`src/rtl/bus_decode_pkg.sv`:
```
// Address map, FSM states and decode helper shared by the 68030 bus decoder.
package pg68k_bus_pkg;

   localparam logic [31:0] ROM_BASE_DEF   = 32'hF000_0000;
   localparam logic [31:0] IO_BASE_DEF    = 32'hF010_0000;
   localparam int unsigned WIN_SHIFT      = 20;  // 1 MB windows
   localparam int unsigned RAM_UNIT_SHIFT = 24;  // 16 MB RAM units
   localparam logic [2:0]  FC_CPU_SPACE   = 3'b111;
   localparam logic [4:0]  RAMTOP_MAX     = 5'd16;

   typedef enum logic [2:0] {
      ST_WAITNEG,
      ST_IDLE,
      ST_ACTIVE,
      ST_TERM,
      ST_TIMEOUT
   } bus_state_e;

   typedef enum logic [1:0] {
      SEL_NONE,
      SEL_RAM,
      SEL_ROM,
      SEL_IO
   } sel_e;

   typedef struct packed {
      sel_e sel;
      logic native_rom;
   } decode_t;

   function automatic decode_t decode(
      input logic [2:0]  fc,
      input logic        rnw,
      input logic [31:0] addr,
      input logic [4:0]  ramtop,
      input logic        overlay,
      input logic [31:0] rom_base,
      input logic [31:0] io_base
   );
      decode_t    d;
      logic [4:0] top;
      top          = (ramtop > RAMTOP_MAX) ? RAMTOP_MAX : ramtop;
      d.sel        = SEL_NONE;
      d.native_rom = 1'b0;
      if (fc == FC_CPU_SPACE) begin
         d.sel = SEL_NONE;
      end else if (overlay && rnw && (addr[31:WIN_SHIFT] == '0)) begin
         d.sel = SEL_ROM;
      end else if ((addr[31:RAM_UNIT_SHIFT+4] == '0) &&
                   ({1'b0, addr[RAM_UNIT_SHIFT+3:RAM_UNIT_SHIFT]} < top)) begin
         d.sel = SEL_RAM;
      end else if (addr[31:WIN_SHIFT] == rom_base[31:WIN_SHIFT]) begin
         d.sel        = SEL_ROM;
         d.native_rom = 1'b1;
      end else if (addr[31:WIN_SHIFT] == io_base[31:WIN_SHIFT]) begin
         d.sel = SEL_IO;
      end
      return d;
   endfunction

endpackage

```
`src/rtl/bus_decode_if.sv`:
```
// CPU-side bus signals seen by the address decoder and its selects.
interface bus_decode_if;
   logic        cpu_nAS;
   logic        RnW;
   logic [2:0]  FC;
   logic [31:0] ADDR;
   logic [4:0]  RAMTOP;
   logic        TERM_ANY;
   logic        nRAMSEL;
   logic        nROMSEL;
   logic        nIOSEL;
   logic        BERR;
   logic        OVERLAY;

   modport master (
      output cpu_nAS, RnW, FC, ADDR, RAMTOP, TERM_ANY,
      input  nRAMSEL, nROMSEL, nIOSEL, BERR, OVERLAY
   );

   modport slave (
      input  cpu_nAS, RnW, FC, ADDR, RAMTOP, TERM_ANY,
      output nRAMSEL, nROMSEL, nIOSEL, BERR, OVERLAY
   );
endinterface

```
`src/rtl/bus_decode_watchdog.sv`:
```
// Bus watchdog: synchronises the termination OR and counts cycles without termination.
module bus_watchdog #(
   parameter int unsigned TIMEOUT_CYCLES = 256,
   parameter int unsigned CNT_W          = 9
) (
   input  logic clk_i,
   input  logic rst_i,
   input  logic term_async_i,
   input  logic start_i,
   input  logic active_i,
   output logic term_s_o,
   output logic timeout_o
);

   logic             term_meta_q;
   logic             term_s_q;
   logic [CNT_W-1:0] cnt_q;
   logic [CNT_W-1:0] cnt_d;

   always_comb begin
      cnt_d = cnt_q;
      if (start_i) begin
         cnt_d = '0;
      end else if (active_i && (cnt_q != '1)) begin
         cnt_d = cnt_q + CNT_W'(1);
      end
   end

   always_ff @(posedge clk_i) begin
      if (rst_i) begin
         term_meta_q <= 1'b0;
         term_s_q    <= 1'b0;
         cnt_q       <= '0;
      end else begin
         term_meta_q <= term_async_i;
         term_s_q    <= term_meta_q;
         cnt_q       <= cnt_d;
      end
   end

   assign term_s_o  = term_s_q;
   assign timeout_o = active_i && (cnt_q == CNT_W'(TIMEOUT_CYCLES - 1));

endmodule

```
`src/rtl/bus_decode.sv`:
```
// 68030 address decoder and bus-cycle supervisor: RAM/ROM/IO selects, boot overlay, BERR watchdog.
module bus_decode
   import pg68k_bus_pkg::*;
#(
   parameter int unsigned TIMEOUT_CYCLES = 256,
   parameter logic [31:0] ROM_BASE       = ROM_BASE_DEF,
   parameter logic [31:0] IO_BASE        = IO_BASE_DEF,
   parameter int unsigned CNT_W          = 9
) (
   input  logic         CLK,
   input  logic         RST,
   bus_decode_if.slave  bus
);

   logic       as_meta_q;
   logic       as_s_q;
   logic [1:0] sync_vld_q;
   bus_state_e state_q, state_d;
   sel_e       sel_q, sel_d;
   logic       berr_q, berr_d;
   logic       overlay_q, overlay_d;
   logic       rom_win_q, rom_win_d;
   logic       wd_start;
   logic       wd_active;
   logic       term_s;
   logic       timeout;
   decode_t    dec;

   bus_watchdog #(
      .TIMEOUT_CYCLES (TIMEOUT_CYCLES),
      .CNT_W          (CNT_W)
   ) u_watchdog (
      .clk_i        (CLK),
      .rst_i        (RST),
      .term_async_i (bus.TERM_ANY),
      .start_i      (wd_start),
      .active_i     (wd_active),
      .term_s_o     (term_s),
      .timeout_o    (timeout)
   );

   assign wd_active = (state_q == ST_ACTIVE) || (state_q == ST_TIMEOUT);
   assign dec = decode(bus.FC, bus.RnW, bus.ADDR, bus.RAMTOP, overlay_q, ROM_BASE, IO_BASE);

   always_comb begin
      state_d   = state_q;
      sel_d     = sel_q;
      berr_d    = berr_q;
      overlay_d = overlay_q;
      rom_win_d = rom_win_q;
      wd_start  = 1'b0;
      unique case (state_q)
         // The sync flops reset to "negated", so AS_s is only trusted once both
         // stages hold a real sample; otherwise an in-flight cycle would be decoded.
         ST_WAITNEG: begin
            if (sync_vld_q[1] && !as_s_q) state_d = ST_IDLE;
         end
         ST_IDLE: begin
            if (as_s_q) begin
               sel_d     = dec.sel;
               rom_win_d = dec.native_rom;
               wd_start  = 1'b1;
               state_d   = ST_ACTIVE;
            end
         end
         ST_ACTIVE, ST_TERM, ST_TIMEOUT: begin
            if (!as_s_q) begin
               state_d   = ST_IDLE;
               sel_d     = SEL_NONE;
               berr_d    = 1'b0;
               rom_win_d = 1'b0;
               if (rom_win_q) overlay_d = 1'b0;
            end else if (state_q == ST_ACTIVE) begin
               if (term_s) begin
                  state_d = ST_TERM;
               end else if (timeout) begin
                  berr_d  = 1'b1;
                  state_d = ST_TIMEOUT;
               end
            end
         end
         default: state_d = ST_WAITNEG;
      endcase
   end

   always_ff @(posedge CLK) begin
      if (RST) begin
         as_meta_q  <= 1'b0;
         as_s_q     <= 1'b0;
         sync_vld_q <= '0;
         state_q    <= ST_WAITNEG;
         sel_q      <= SEL_NONE;
         berr_q     <= 1'b0;
         overlay_q  <= 1'b1;
         rom_win_q  <= 1'b0;
      end else begin
         as_meta_q  <= ~bus.cpu_nAS;
         as_s_q     <= as_meta_q;
         sync_vld_q <= {sync_vld_q[0], 1'b1};
         state_q    <= state_d;
         sel_q      <= sel_d;
         berr_q     <= berr_d;
         overlay_q  <= overlay_d;
         rom_win_q  <= rom_win_d;
      end
   end

   assign bus.nRAMSEL = (sel_q != SEL_RAM);
   assign bus.nROMSEL = (sel_q != SEL_ROM);
   assign bus.nIOSEL  = (sel_q != SEL_IO);
   assign bus.BERR    = berr_q;
   assign bus.OVERLAY = overlay_q;

endmodule

```
`src/flat_wrapper.sv`:
```
// flat-port wrapper written by rule: the top's interface ports become plain ports
module bus_decode_flat import pg68k_bus_pkg::*;
#(
   parameter int unsigned TIMEOUT_CYCLES = 256,
   parameter logic [31:0] ROM_BASE       = ROM_BASE_DEF,
   parameter logic [31:0] IO_BASE        = IO_BASE_DEF,
   parameter int unsigned CNT_W          = 9
)
  (CLK, RST, bus_cpu_nAS, bus_RnW, bus_FC, bus_ADDR, bus_RAMTOP, bus_TERM_ANY, bus_nRAMSEL, bus_nROMSEL, bus_nIOSEL, bus_BERR, bus_OVERLAY);
  bus_decode_if bus_i ();
  input  logic CLK;
  input  logic RST;
  input wire logic [$bits(bus_i.cpu_nAS)-1:0] bus_cpu_nAS;
  input wire logic [$bits(bus_i.RnW)-1:0] bus_RnW;
  input wire logic [$bits(bus_i.FC)-1:0] bus_FC;
  input wire logic [$bits(bus_i.ADDR)-1:0] bus_ADDR;
  input wire logic [$bits(bus_i.RAMTOP)-1:0] bus_RAMTOP;
  input wire logic [$bits(bus_i.TERM_ANY)-1:0] bus_TERM_ANY;
  output wire logic [$bits(bus_i.nRAMSEL)-1:0] bus_nRAMSEL;
  output wire logic [$bits(bus_i.nROMSEL)-1:0] bus_nROMSEL;
  output wire logic [$bits(bus_i.nIOSEL)-1:0] bus_nIOSEL;
  output wire logic [$bits(bus_i.BERR)-1:0] bus_BERR;
  output wire logic [$bits(bus_i.OVERLAY)-1:0] bus_OVERLAY;
  assign bus_i.cpu_nAS = bus_cpu_nAS;
  assign bus_i.RnW = bus_RnW;
  assign bus_i.FC = bus_FC;
  assign bus_i.ADDR = bus_ADDR;
  assign bus_i.RAMTOP = bus_RAMTOP;
  assign bus_i.TERM_ANY = bus_TERM_ANY;
  assign bus_nRAMSEL = bus_i.nRAMSEL;
  assign bus_nROMSEL = bus_i.nROMSEL;
  assign bus_nIOSEL = bus_i.nIOSEL;
  assign bus_BERR = bus_i.BERR;
  assign bus_OVERLAY = bus_i.OVERLAY;
  bus_decode #(.TIMEOUT_CYCLES(TIMEOUT_CYCLES), .ROM_BASE(ROM_BASE), .IO_BASE(IO_BASE), .CNT_W(CNT_W)) u_core (.CLK(CLK), .RST(RST), .bus(bus_i));
endmodule
```
`config.mk`:
```
export PLATFORM = asap7
export DESIGN_NAME = bus_decode_flat
export DESIGN_NICKNAME = d
export VERILOG_FILES = /design/src/rtl/bus_decode_pkg.sv /design/src/rtl/bus_decode_if.sv /design/src/rtl/bus_decode_watchdog.sv /design/src/rtl/bus_decode.sv /design/src/flat_wrapper.sv
export SDC_FILE = /design/constraint.sdc
export NUM_CORES = 1
export LEC_CHECK = 0
export BUFFER_PORTS_ARGS = -buffer_cell BUFx2_ASAP7_75t_R
export CORE_ASPECT_RATIO = 1.5
export CORE_MARGIN = 2
export CORE_UTILIZATION = 51
export CORNER = WC
export DETAILED_ROUTE_END_ITERATION = 6
export PLACE_DENSITY = 0.78
export SYNTH_ARGS = -nofsm -noshare
export SYNTH_HDL_FRONTEND = slang
export SYNTH_SLANG_ARGS = --single-unit
```
`constraint.sdc`:
```
# times in ps, capacitances in fF
create_clock -name CLK -period 541 [get_ports CLK]
set_input_delay 108.2 -clock CLK [delete_from_list [all_inputs] [get_ports CLK]]
set_output_delay 108.2 -clock CLK [all_outputs]
set_load 10 [all_outputs]
```
# --- Word-level counts from Yosys, hierarchy flattened ---
# Cells that the tools add are included.
# W data, S select, Z words.
classes:
  n_div: 0
  reduce_logical: 18
  n_addsub: 1
  shift: 0
  n_eq_ne: 20
  magnitude_cmp: 2
  mul: 0
  muxes: 30
  n_bitwise: 2
op_table:
  columns: ["op", "n"]
  rows:
  - ["$eq A12 B12 Y1 const B", 2]
  - ["$mux W3", 6]
  - ["$mux W2", 7]
  - ["$mux W1", 13]
  - ["$logic_not A12 Y1", 1]
  - ["$ne A2 B2 Y1 const B", 6]
  - ["$add A9 B1 Y9 const B", 1]
  - ["$eq A9 B8 Y1 const B", 1]
  - ["$ne A9 B9 Y1 const B", 1]
  - ["$pmux W3 S3", 1]
  - ["$reduce_and A4 Y1", 2]
  - ["$eq A3 B2 Y1 const B", 2]
  - ["$eq A3 B3 Y1 const B", 2]
  - ["$logic_and A1 B1 Y1", 6]
  - ["$ne A2 B1 Y1 const B", 3]
  - ["$reduce_and A3 Y1", 2]
  - ["$gt A5 B5 Y1 const B", 1]
  - ["$lt A4 B5 Y1", 1]
  - ["$mux W5", 1]
  - ["$logic_not A4 Y1", 1]
  - ["$ne A4 B4 Y1 const B", 1]
  - ["$pmux W2 S2", 1]
  - ["$eq A3 B1 Y1 const B", 1]
  - ["$logic_not A3 Y1", 1]
  - ["8 further kinds", 9]
word_totals:
  memories: 0
  mem_bits_ro: 0
  mem_bits_rw: 0
  reg_bits: 23
  latch_bits: 0
  word_cells: 85

# --- Longest topological paths before layout ---
# Gate-level depths: netlist of run 1.
depth:
  ltp_word: 9
  depth_mapped: 7
  depth_no_buf: 5

# --- Hierarchy ---
# Synthesis of run 1 repeated with hierarchy kept, for this count alone.
unflattened:
  hier_cells: 166
  area_unflattened_um2: 19.683
modules_own_cells:
  columns: ["module", "cells_per_inst", "n_inst", "area_per_inst_um2"]
  rows:
  - ["bus_decode", 110, 1, 12.145]
  - ["bus_watchdog", 56, 1, 7.538]

# --- Worst setup path before layout of run 1 ---
# OpenSTA, ideal clock, no wires.
synth_timing:
  kind: "register -> register"
  start: "register u_core.u_watchdog.cnt_q[0]"
  end: "register u_core.state_q[2]"
  path_stages_with_launch: 6
  setup_slack_ps: 145.9
  path_buffers: 0
  setup_ps: 29.1
  arrival_ps: 366.0
  cell_sequence: "DFFHQNx1 > OR5x1 > OR5x1 > AO211x2 > NAND2x1 > AND3x2"
synth_via:
  elab_chain_cells: 4
synth_rtl:
  columns: ["item", "line_no", "source"]
  rows:
  - ["from (decl)", "bus_decode_watchdog.sv:17", "logic [CNT_W-1:0] cnt_q;"]
  - ["from (signal assigned)", "bus_decode_watchdog.sv:37", "cnt_q <= cnt_d;"]
  - ["$eq A9 B8 Y1", "bus_decode_watchdog.sv:42", "assign timeout_o = active_i && (cnt_q == CNT_W'(TIMEOUT_CYCLES - 1));"]
  - ["$logic_and A1 B1 Y1", "bus_decode_watchdog.sv:42", null]
  - ["$ne A4 B4 Y1 (no line)", null, null]
  - ["$reduce_and A4 Y1 (no line)", null, null]
  - ["to (signal assigned)", "bus_decode.sv:100", "state_q <= state_d;"]
  - ["to (decl)", "bus_decode.sv:18", "bus_state_e state_q, state_d;"]
# Every way passes these cells.
# A chain may end at the register's enable or synchronous reset.

# --- Worst setup path after layout of run 1 ---
# Same ends and word-level chain as after synthesis.

==> impl_metrics.toml, run 1 <==
[sta]
period_needed_ps = 422.7
max_freq_mhz = 2366
fin_crit_sh_pct = 78.14
worst-slew-pin-transition_ps = 136.9
slew_headroom_pct = 57.21
final_max_slew_viol_count = 0
fin_ws_ps = 118.3
skew_ps = 7.243
hold_viol_final = 0
setup_viol = 0
rsz0062_at_grt = "no"
setup_tns_ps = 0

[die]
die-area_um2 = 102.4
start_util_pct = 55.09
coreArea_um2 = 34.12
fp.dieH_um = 11.43
io-pin-count = 50
dieWidth_um = 8.956
rows = 26

[logic_synthesis]
synth_cells = 151
yosysSeqAreaShare_pct = 35.69
synth_seq_cells = 23
syn_avg_cell_area_um2 = 0.1245
syn_nets = 196
yosysWarnings = 1
syn-cell-area_um2 = 18.79
synth_cell_type_count = 33

[worst_hold_path]
hold_start = "bus_cpu_nAS"
hp-class = "in2reg"
hold_path_end = "u_core.as_meta_q$_SDFF_PP0_"
hold_depth = 2

[clock_network]
cts_tree = "done"
cts-root-buf = "BUFx2"
holdBufCountCts = 0
cts_buffer_depth = 2
cts.repair.resized = 0
clk_latency_ps = 71
postCtsSetupBuffers = 0
clkTransAtPathRegs_ps = 58
h-tree-depth = 1
cts_buffers = 3
numClockSinks = 23

[worst_setup_path]
r2r_cells = 5
critical_path.reg2reg.endpoint = "u_core.state_q[2]$_SDFFE_PP0P_"
r2r_slack_ps = 118
worst_ep_required_time_ps = 593
crit_path_start_kind = "flip-flop"
crit_path_end_kind = "flip-flop"
r2r-start = "u_core.u_watchdog.cnt_q[0]$_SDFFE_PP0P_"
criticalPathCategory = "reg2reg"
critPathMaxFanout = 6
arrival_ps = 475

[global_route]
overflow = 0
grt_pass1_vias = 1376
grtUsageTotal_pct = 4.207
grt_pass1_wl_um = 572
grt_max_degree = 13

[status]
status = "finished clean"

[layout]
final_cell_mix = "33 x BUFx2, 23 x INVx1, 23 x DFFHQNx1, 11 x AND3x1"
synthToLayoutAreaGrowth_pct = 17.61
final_area_um2 = 22.10
layout.cells.most_common = "BUFx2"
insertedDiodeCount = 0
fin_nets = 224
drive_above_1_share_pct = 35.39
nFillCells = 198

[route]
via_per_inst = 5.874
drt-total-wl_um = 344
remaining_drc_errors = 0
drt_iter0_markers = 53
routedWlPerCell_um = 1.496
route.antenna.remaining_nets = 0
vias = 1351
drt_pass1_iterations = 4

[placement]
pre_cts_slack_ps = 124.0
io_buffers = 29
gp_congestion = 0.5334
hpwlAfterDp_um = 290.7
placed_cell_area_um2 = 21.81

[run]
max_cap_viol_count = 0

[pwr]
cellPowerDensity_mw_per_mm2 = 3081
total_power_uw = 68.10
p_leak_uw = 0.2539
ir_worst_vdd_v = 0.001519
==> through the flow <==
| stage | instances | utilization, % | hold slack, ps |
|---|---|---|---|
| floorplan | 151 | - | 71.22 |
| global placement | 226 | 63.93 | 72.57 |
| detailed placement | 226 | 63.93 | 72.74 |
| CTS | 230 | 64.79 | 36.28 |
| global route | 230 | 64.79 | 31.73 |
| finish | 230 | 64.79 | 37.10 |
==> how the worst max path moves through the flow <==
stage	start	endpoint	slack, ps	cells after the start
after floorplan	u_core.u_watchdog.cnt_q[0]$_SDFFE_PP0P_	u_core.state_q[2]$_SDFFE_PP0P_	146	5
after global placement	u_core.u_watchdog.cnt_q[0]$_SDFFE_PP0P_	u_core.state_q[2]$_SDFFE_PP0P_	125	5
after detailed placement	u_core.u_watchdog.cnt_q[0]$_SDFFE_PP0P_	u_core.state_q[2]$_SDFFE_PP0P_	124	5
after CTS	u_core.u_watchdog.cnt_q[0]$_SDFFE_PP0P_	u_core.state_q[2]$_SDFFE_PP0P_	117	5
after global routing	u_core.u_watchdog.cnt_q[0]$_SDFFE_PP0P_	u_core.state_q[2]$_SDFFE_PP0P_	109	5
final	u_core.u_watchdog.cnt_q[0]$_SDFFE_PP0P_	u_core.state_q[2]$_SDFFE_PP0P_	118	5
==> state kept, by name (all words and copies together) (netlist names) <==
name and cells:
u_core.as_meta_q 1, u_core.as_s_q 1, u_core.bus.BERR 1, u_core.bus.OVERLAY 1, u_core.rom_win_q 1, u_core.sel_q 2, u_core.state_q 3, u_core.sync_vld_q 2
u_core.u_watchdog.cnt_q 9, u_core.u_watchdog.term_meta_q 1, u_core.u_watchdog.term_s_o 1
==> per-layer routing <==
metal	global-route usage (%)	wire length [um]
M7	0	0
M6	0	0
M5	2.783	28
M4	2.302	37
M3	8.300	170
M2	7.209	108
==> Yosys cell counts (all sizes together) <==
cell / instances / area, um^2
AO221: 2 / 0.2916
AND3: 12 / 1.064
OR4: 6 / 0.6269
OA22: 1 / 0.1458
OR5: 2 / 0.2333
AND2: 7 / 0.6124
AO32: 2 / 0.2333
OA211: 5 / 0.5832
NOR2: 10 / 0.8748
DFFHQN: 23 / 6.707
OAI21: 3 / 0.3499
AOI221: 1 / 0.2041
NAND2: 10 / 0.8748
OR2: 3 / 0.2624
OA21: 5 / 0.5103
NOR3: 2 / 0.3208
XOR2: 1 / 0.1604
OR3: 7 / 0.6124
AOI211: 2 / 0.3499
XNOR2: 3 / 0.4811
INV: 24 / 1.064
AOI21: 4 / 0.4666
NAND3: 1 / 0.1604
BUF: 6 / 0.6124
AND4: 3 / 0.3062
AO21: 5 / 0.4520
AO211: 1 / 0.2333
==> worst max-delay path: stages, from the launching register on <==
cell and delay, ps:
DFFHQNx1 106, OR5x1 103, OR5x1 82, AO211x2 47, NAND2x1 20, AND3x2 46
==> kinds of logic after synthesis <==
family | count (synthesis) | synth area share, %
AO/OA/AOI/OAI | 31 | 20.33
AND/OR/NAND/NOR | 63 | 31.65
flip-flops | 23 | 35.69
buffers and inverters | 30 | 8.922
XOR/XNOR | 4 | 3.413
==> power by group <==
group          switching (uW)  total [uW]  internal, uW  leakage, uW
registers                1.11        41.3          40.1       0.0609
clock network            11.1        17.0          5.87      0.00377
logic                    4.49        9.81          5.13        0.189
total                    16.7        68.1          51.1        0.254
==> layout make-up <==
class	count	area [um^2]	share of cell area [%]
sequential	23	6.707	30.34
clock buffer	4	0.2916	1.319
inverter	24	1.064	4.815
multi-input combinational	98	10.41	47.10
timing repair buffer	29	2.114	9.565
tap	52	1.516	6.860
Power figures use the tool's default switching activity.
==> inputs of run 2 (changes only) <==
--- a/config.mk
+++ b/config.mk
@@ -8,10 +8,10 @@
 export BUFFER_PORTS_ARGS = -buffer_cell BUFx2_ASAP7_75t_R
 export CORE_ASPECT_RATIO = 1.5
 export CORE_MARGIN = 2
-export CORE_UTILIZATION = 51
+export CORE_UTILIZATION = 46
 export CORNER = WC
 export DETAILED_ROUTE_END_ITERATION = 6
-export PLACE_DENSITY = 0.78
+export PLACE_DENSITY = 0.74
 export SYNTH_ARGS = -nofsm -noshare
 export SYNTH_HDL_FRONTEND = slang
 export SYNTH_SLANG_ARGS = --single-unit
==> constraint.sdc (replaced) <==
# times in ps, capacitances in fF
create_clock -name CLK -period 360 [get_ports CLK]
set_input_delay 72 -clock CLK [delete_from_list [all_inputs] [get_ports CLK]]
set_output_delay 72 -clock CLK [all_outputs]
set_load 10 [all_outputs]
==> run 2 against run 1 <==
  * The flow now finishes with violations (negative setup slack)
  * Clock skew up 0.34 ps
  * Wire length increased by 16%
  * Highest routed layer unchanged
  * Total power rose by 87%
  * Utilization up 0.40 points
  * Sequential cell count unchanged
  * Final cell count is 15% higher
  * Combinational power grew 82%
  * Sequential share of layout area is 3.8 points lower
  * Critical path depth unchanged
  * Worst setup slack worse by 150 ps
==> impl_metrics.toml, run 2 (same netlist as run 1, synthesis figures left out) <==
[layout]
top_regs = "u_core.u_watchdog.cnt_q: 9 flops, u_core.state_q: 3 flops"
synthToLayoutAreaGrowth_pct = 34.52
final_cell_mix = "50 x BUFx2, 23 x DFFHQNx1, 22 x INVx1, 11 x AND3x1, 11 x BUFx3"
post-route-util_pct = 65.19
insertedDiodeCount = 0
largest_reg_flops = 9
regMostFlops = "u_core.u_watchdog.cnt_q"
layout.cells.most_common = "BUFx2"
final_area_um2 = 25.28
drive_above_1_share_pct = 45.45
fin_nets = 255
finalNonFillerCells = 265

[clock_network]
clk_latency_ps = 76
numClockSinks = 23
clkTransAtPathRegs_ps = 65
cts_buffer_depth = 2
h-tree-depth = 1
cts-root-buf = "BUFx2"
cts_buffers = 3
cts_tree = "done"

[global_route]
grt_pass1_wl_um = 641
overflow = 0
grt_pass1_vias = 1455
grtUsageTotal_pct = 4.460
grt_max_degree = 15

[worst_hold_path]
hold_start = "bus_TERM_ANY"
hp-class = "in2reg"

[route]
routedWlPerCell_um = 1.502
via_per_inst = 5.698
route.antenna.remaining_nets = 0
drt-total-wl_um = 398
drt_pass1_iterations = 4
vias = 1510
remaining_drc_errors = 0
drt_iter0_markers = 40

[sta]
max_freq_mhz = 2586
setup_tns_ps = -141.8
rsz0062_at_grt = "yes"
final_max_slew_viol_count = 0
hold_viol_final = 0
slew_headroom_pct = 69.31
skew_ps = 7.579
period_needed_ps = 386.7
setup_viol = 11
fin_crit_sh_pct = 107.4
worst-slew-pin-transition_ps = 98.22
fin_ws_ps = -26.74

[worst_setup_path]
criticalPathCategory = "reg2reg"
crit_path_start = "u_core.u_watchdog.cnt_q[4]$_SDFFE_PP0P_"
crit_path_end_kind = "flip-flop"
crit_path_start_kind = "flip-flop"
arrival_ps = 442
r2r-start = "u_core.u_watchdog.cnt_q[4]$_SDFFE_PP0P_"
worst_ep_required_time_ps = 415
critPathMaxFanout = 5

[status]
status = "finished, violations left"
violations = "negative setup slack"

[die]
rows = 28
fp.dieH_um = 11.83
dieWidth_um = 9.218
io-pin-count = 50
start_util_pct = 48.46
die-area_um2 = 109.0
coreArea_um2 = 38.78

[placement]
hpwlAfterDp_um = 337.5
pre_cts_slack_ps = -27.55
gp_congestion = 0.5388
io_buffers = 29
dp.cells = 254
placed_cell_area_um2 = 23.71

[pwr]
cellPowerDensity_mw_per_mm2 = 5046
p_leak_uw = 0.3317
ir_worst_vdd_v = 0.003097

[run]
max_cap_viol_count = 0
[run 2: power by group]
group / switching (uW) / internal (uW) / leakage (uW)
clock: 19.4 / 28.6 / 0.0127
sequential: 1.25 / 60.3 / 0.0609
combinational: 7.91 / 9.72 / 0.258
[run 2: worst paths after layout]
path,to,depth (start not counted),slack (ps)
setup / recovery,u_core.state_q[2]$_SDFFE_PP0P_,5,-27
hold / removal,u_core.u_watchdog.term_meta_q$_SDFF_PP0_,2,14
setup reg to reg,u_core.state_q[2]$_SDFFE_PP0P_,5,-27
hold reg to reg,u_core.u_watchdog.term_s_o$_SDFF_PP0_,1,72
[run 2: area by class of cell]
| class | count | area, um^2 |
|---|---|---|
| timing repair buffer | 60 | 4.680 |
| sequential | 23 | 6.707 |
| fill | 210 | 13.50 |
| inverter | 24 | 1.079 |
| clock buffer | 4 | 0.6561 |
| tap | 56 | 1.633 |
| multi-input combinational | 98 | 10.53 |
[run 2: through the flow]
step           hold WS, ps  total power [uW]
5_1_grt              6.311             130.8
4_1_cts              12.86             127.6
3_5_place_dp         74.19             81.00
2_1_floorplan        64.76             75.13
6_report             14.15             127.6
3_3_place_gp         73.22             80.70
[run 2: worst max-delay path, stage by stage (launching register included)]
cell      delay (ps)
DFFHQNx1          93
OR5x1             95
OR5x1             71
AO211x2           47
NAND2x1           19
AND3x2            42
[run 2: timing repair]
item                                    in CTS  in global routing
pin swaps                                   10                  4
hold buffers                                 1                  0
cloned                                       0                  0
hold endpoints to repair                     1                  0
gates resized for setup                      7                  8
setup buffers                                3                  3
endpoints found under the setup margin      13                 18
[run 2: metal layers]
layer,vias up,part of all wire [%],routed length (um),track usage [%]
M1,634,-,-,-
M2,799,39,155,8.592
M3,65,53,211,9.936
M4,12,5.8,23,1.240
M5,0,2.0,8,1.655
M6,0,0,0,0
M7,-,0,0,0
==> inputs of run 3 (changes only) <==
==> constraint.sdc (replaced) <==
# times in ps, capacitances in fF
create_clock -name CLK -period 355 [get_ports CLK]
set_input_delay 71 -clock CLK [delete_from_list [all_inputs] [get_ports CLK]]
set_output_delay 71 -clock CLK [all_outputs]
set_load 1 [all_outputs]
==> run 3 against run 2 <==
  * The flow still finishes with violations (negative setup slack)
  * Worst setup slack lost 5.9 ps
  * Global-route usage fell by 0.070 points
  * Fmax decreased by 0.23%
  * Register-to-register slack got worse by 6 ps
  * Largest cell class unchanged
  * Sequential share of layout area grew 0.31 points
==> impl_metrics.toml, run 3 (same netlist as run 1, synthesis figures left out) <==
[global_route]
grt_pass1_wl_um = 637
overflow = 0
grtUsageTotal_pct = 4.390
grt_pass1_vias = 1459
grt_max_degree = 14

[worst_setup_path]
critPathMaxFanout = 4
worst_ep_required_time_ps = 410
crit_path_end_kind = "flip-flop"
worst-path-buf-inv = 0
criticalPathCategory = "reg2reg"
cpMostUsedCell = "OR5x1"
arrival_ps = 442
cp_cell_sequence = "OR5x1 -> OR5x1 -> AO211x2 -> NAND2x1 -> AND3x2"
critPathMaxStageDelay_ps = 93
crit_family = "simple AND/OR/NAND/NOR gates"
crit_path_start_kind = "flip-flop"
slowest_stage = "OR5x1"

[pwr]
p_leak_uw = 0.3225
ir_worst_vdd_v = 0.001838
cellPowerDensity_mw_per_mm2 = 4632

[placement]
placed_cell_area_um2 = 23.94
io_buffers = 29
hpwlAfterDp_um = 327.8
gp_congestion = 0.5366

[route]
via_per_inst = 5.577
drt-total-wl_um = 391
m4_length_um = 24
route.m3.wl_um = 208
wl_m2_um = 151
drt_iter0_markers = 35
routedWlPerCell_um = 1.475
route.antenna.remaining_nets = 0
vias = 1478
drt_pass1_iterations = 2
remaining_drc_errors = 0

[sta]
period_needed_ps = 387.6
fin_ws_ps = -32.65
setup_viol = 10
skew_ps = 8.611
hold_viol_final = 0
worst-slew-pin-transition_ps = 83.66
final_max_slew_viol_count = 0
fin_crit_sh_pct = 109.2
rsz0062_at_grt = "yes"
max_freq_mhz = 2580
slew_headroom_pct = 73.86

[worst_hold_path]
hp-class = "in2reg"

[layout]
regArea_um2 = 6.707
post-route-util_pct = 64.44
largest_reg_flops = 9
insertedDiodeCount = 0
final_area_um2 = 24.99
fin_nets = 255
final_cell_mix = "53 x BUFx2, 23 x INVx1, 23 x DFFHQNx1, 11 x AND3x1"
regMostFlops = "u_core.u_watchdog.cnt_q"
drive_above_1_share_pct = 44.98
synthToLayoutAreaGrowth_pct = 32.97
layout.cells.most_common = "BUFx2"
multi_input_area_um2 = 10.53
nFillCells = 214
top_regs = "u_core.u_watchdog.cnt_q: 9 flops, u_core.state_q: 3 flops"

[die]
fp.dieH_um = 11.83
rows = 28
die-area_um2 = 109.0
coreArea_um2 = 38.78
dieWidth_um = 9.218
start_util_pct = 48.46
io-pin-count = 50

[clock_network]
cts_buffers = 3
clkTransAtPathRegs_ps = 59
cts_buffer_depth = 2
cts_tree = "done"
numClockSinks = 23
h-tree-depth = 1
cts-root-buf = "BUFx2"
clk_latency_ps = 74

[status]
status = "finished, violations left"
violations = "negative setup slack"

[run]
max_cap_viol_count = 0
==> run 3: power by group <==
group          switching [uW]  internal (uW)  total [uW]
logic                    8.64           10.4        19.3
registers               0.644           61.2        61.9
clock network            18.5           16.1        34.6
total                    27.8           87.7         116
==> run 3: layout make-up <==
class	instances	area share (%)
Sequential cell	23	26.84
Multi-Input combinational cell	98	42.12
Clock buffer	4	1.692
Inverter	24	4.259
Timing Repair Buffer	60	18.55
Tap cell	56	6.534
==> run 3: path summary, 6_finish.rpt <==
kind | start | end | slack [ps] | depth (start not counted)
max reg2reg | u_core.u_watchdog.cnt_q[0]$_SDFFE_PP0P_ | u_core.state_q[2]$_SDFFE_PP0P_ | -33 | 5
min reg2reg | u_core.as_meta_q$_SDFF_PP0_ | u_core.as_s_q$_SDFF_PP0_ | 71 | 1
min | bus_TERM_ANY | u_core.u_watchdog.term_meta_q$_SDFF_PP0_ | 17 | 2
max | u_core.u_watchdog.cnt_q[0]$_SDFFE_PP0P_ | u_core.state_q[2]$_SDFFE_PP0P_ | -33 | 5
==> run 3: worst register-to-register path: stages (launching register included) <==
cell	delay, ps
DFFHQNx1	91
OR5x1	93
OR5x1	77
AO211x2	47
NAND2x1	19
AND3x2	42
==> run 3: layer usage <==
| layer | share of wire (%) | vias to the layer above | GRT usage (%) |
|---|---|---|---|
| M1 | - | 634 | - |
| M2 | 39 | 781 | 8.687 |
| M3 | 53 | 53 | 9.992 |
| M4 | 6.1 | 10 | 1.203 |
| M5 | 1.8 | 0 | 1.091 |
| M6 | 0 | 0 | 0 |
| M7 | 0 | - | 0 |
==> run 3: timing repair <==
action / 4_1_cts / 5_1_grt
pin swaps: 8 / 5
hold buffers: 1 / 0
setup buffers: 2 / 2
gates resized for setup: 7 / 2
endpoints found under the hold margin: 1 / 0
setup endpoints to repair: 14 / 14
==> run 3: stage by stage <==
stage                     setup slack, ps  TNS (ps)  std cells  power (uW)  hold WS [ps]
after floorplan                    -33.71    -130.2        151       76.15         63.76
after global placement             -31.48    -171.1        256       82.69         72.66
after detailed placement           -31.76    -180.3        256       82.93         72.69
after CTS                          -28.54    -144.5        263       115.8         16.60
after global routing               -40.91    -279.1        265       118.8         11.17
final                              -32.65    -177.9        265       115.8         17.42
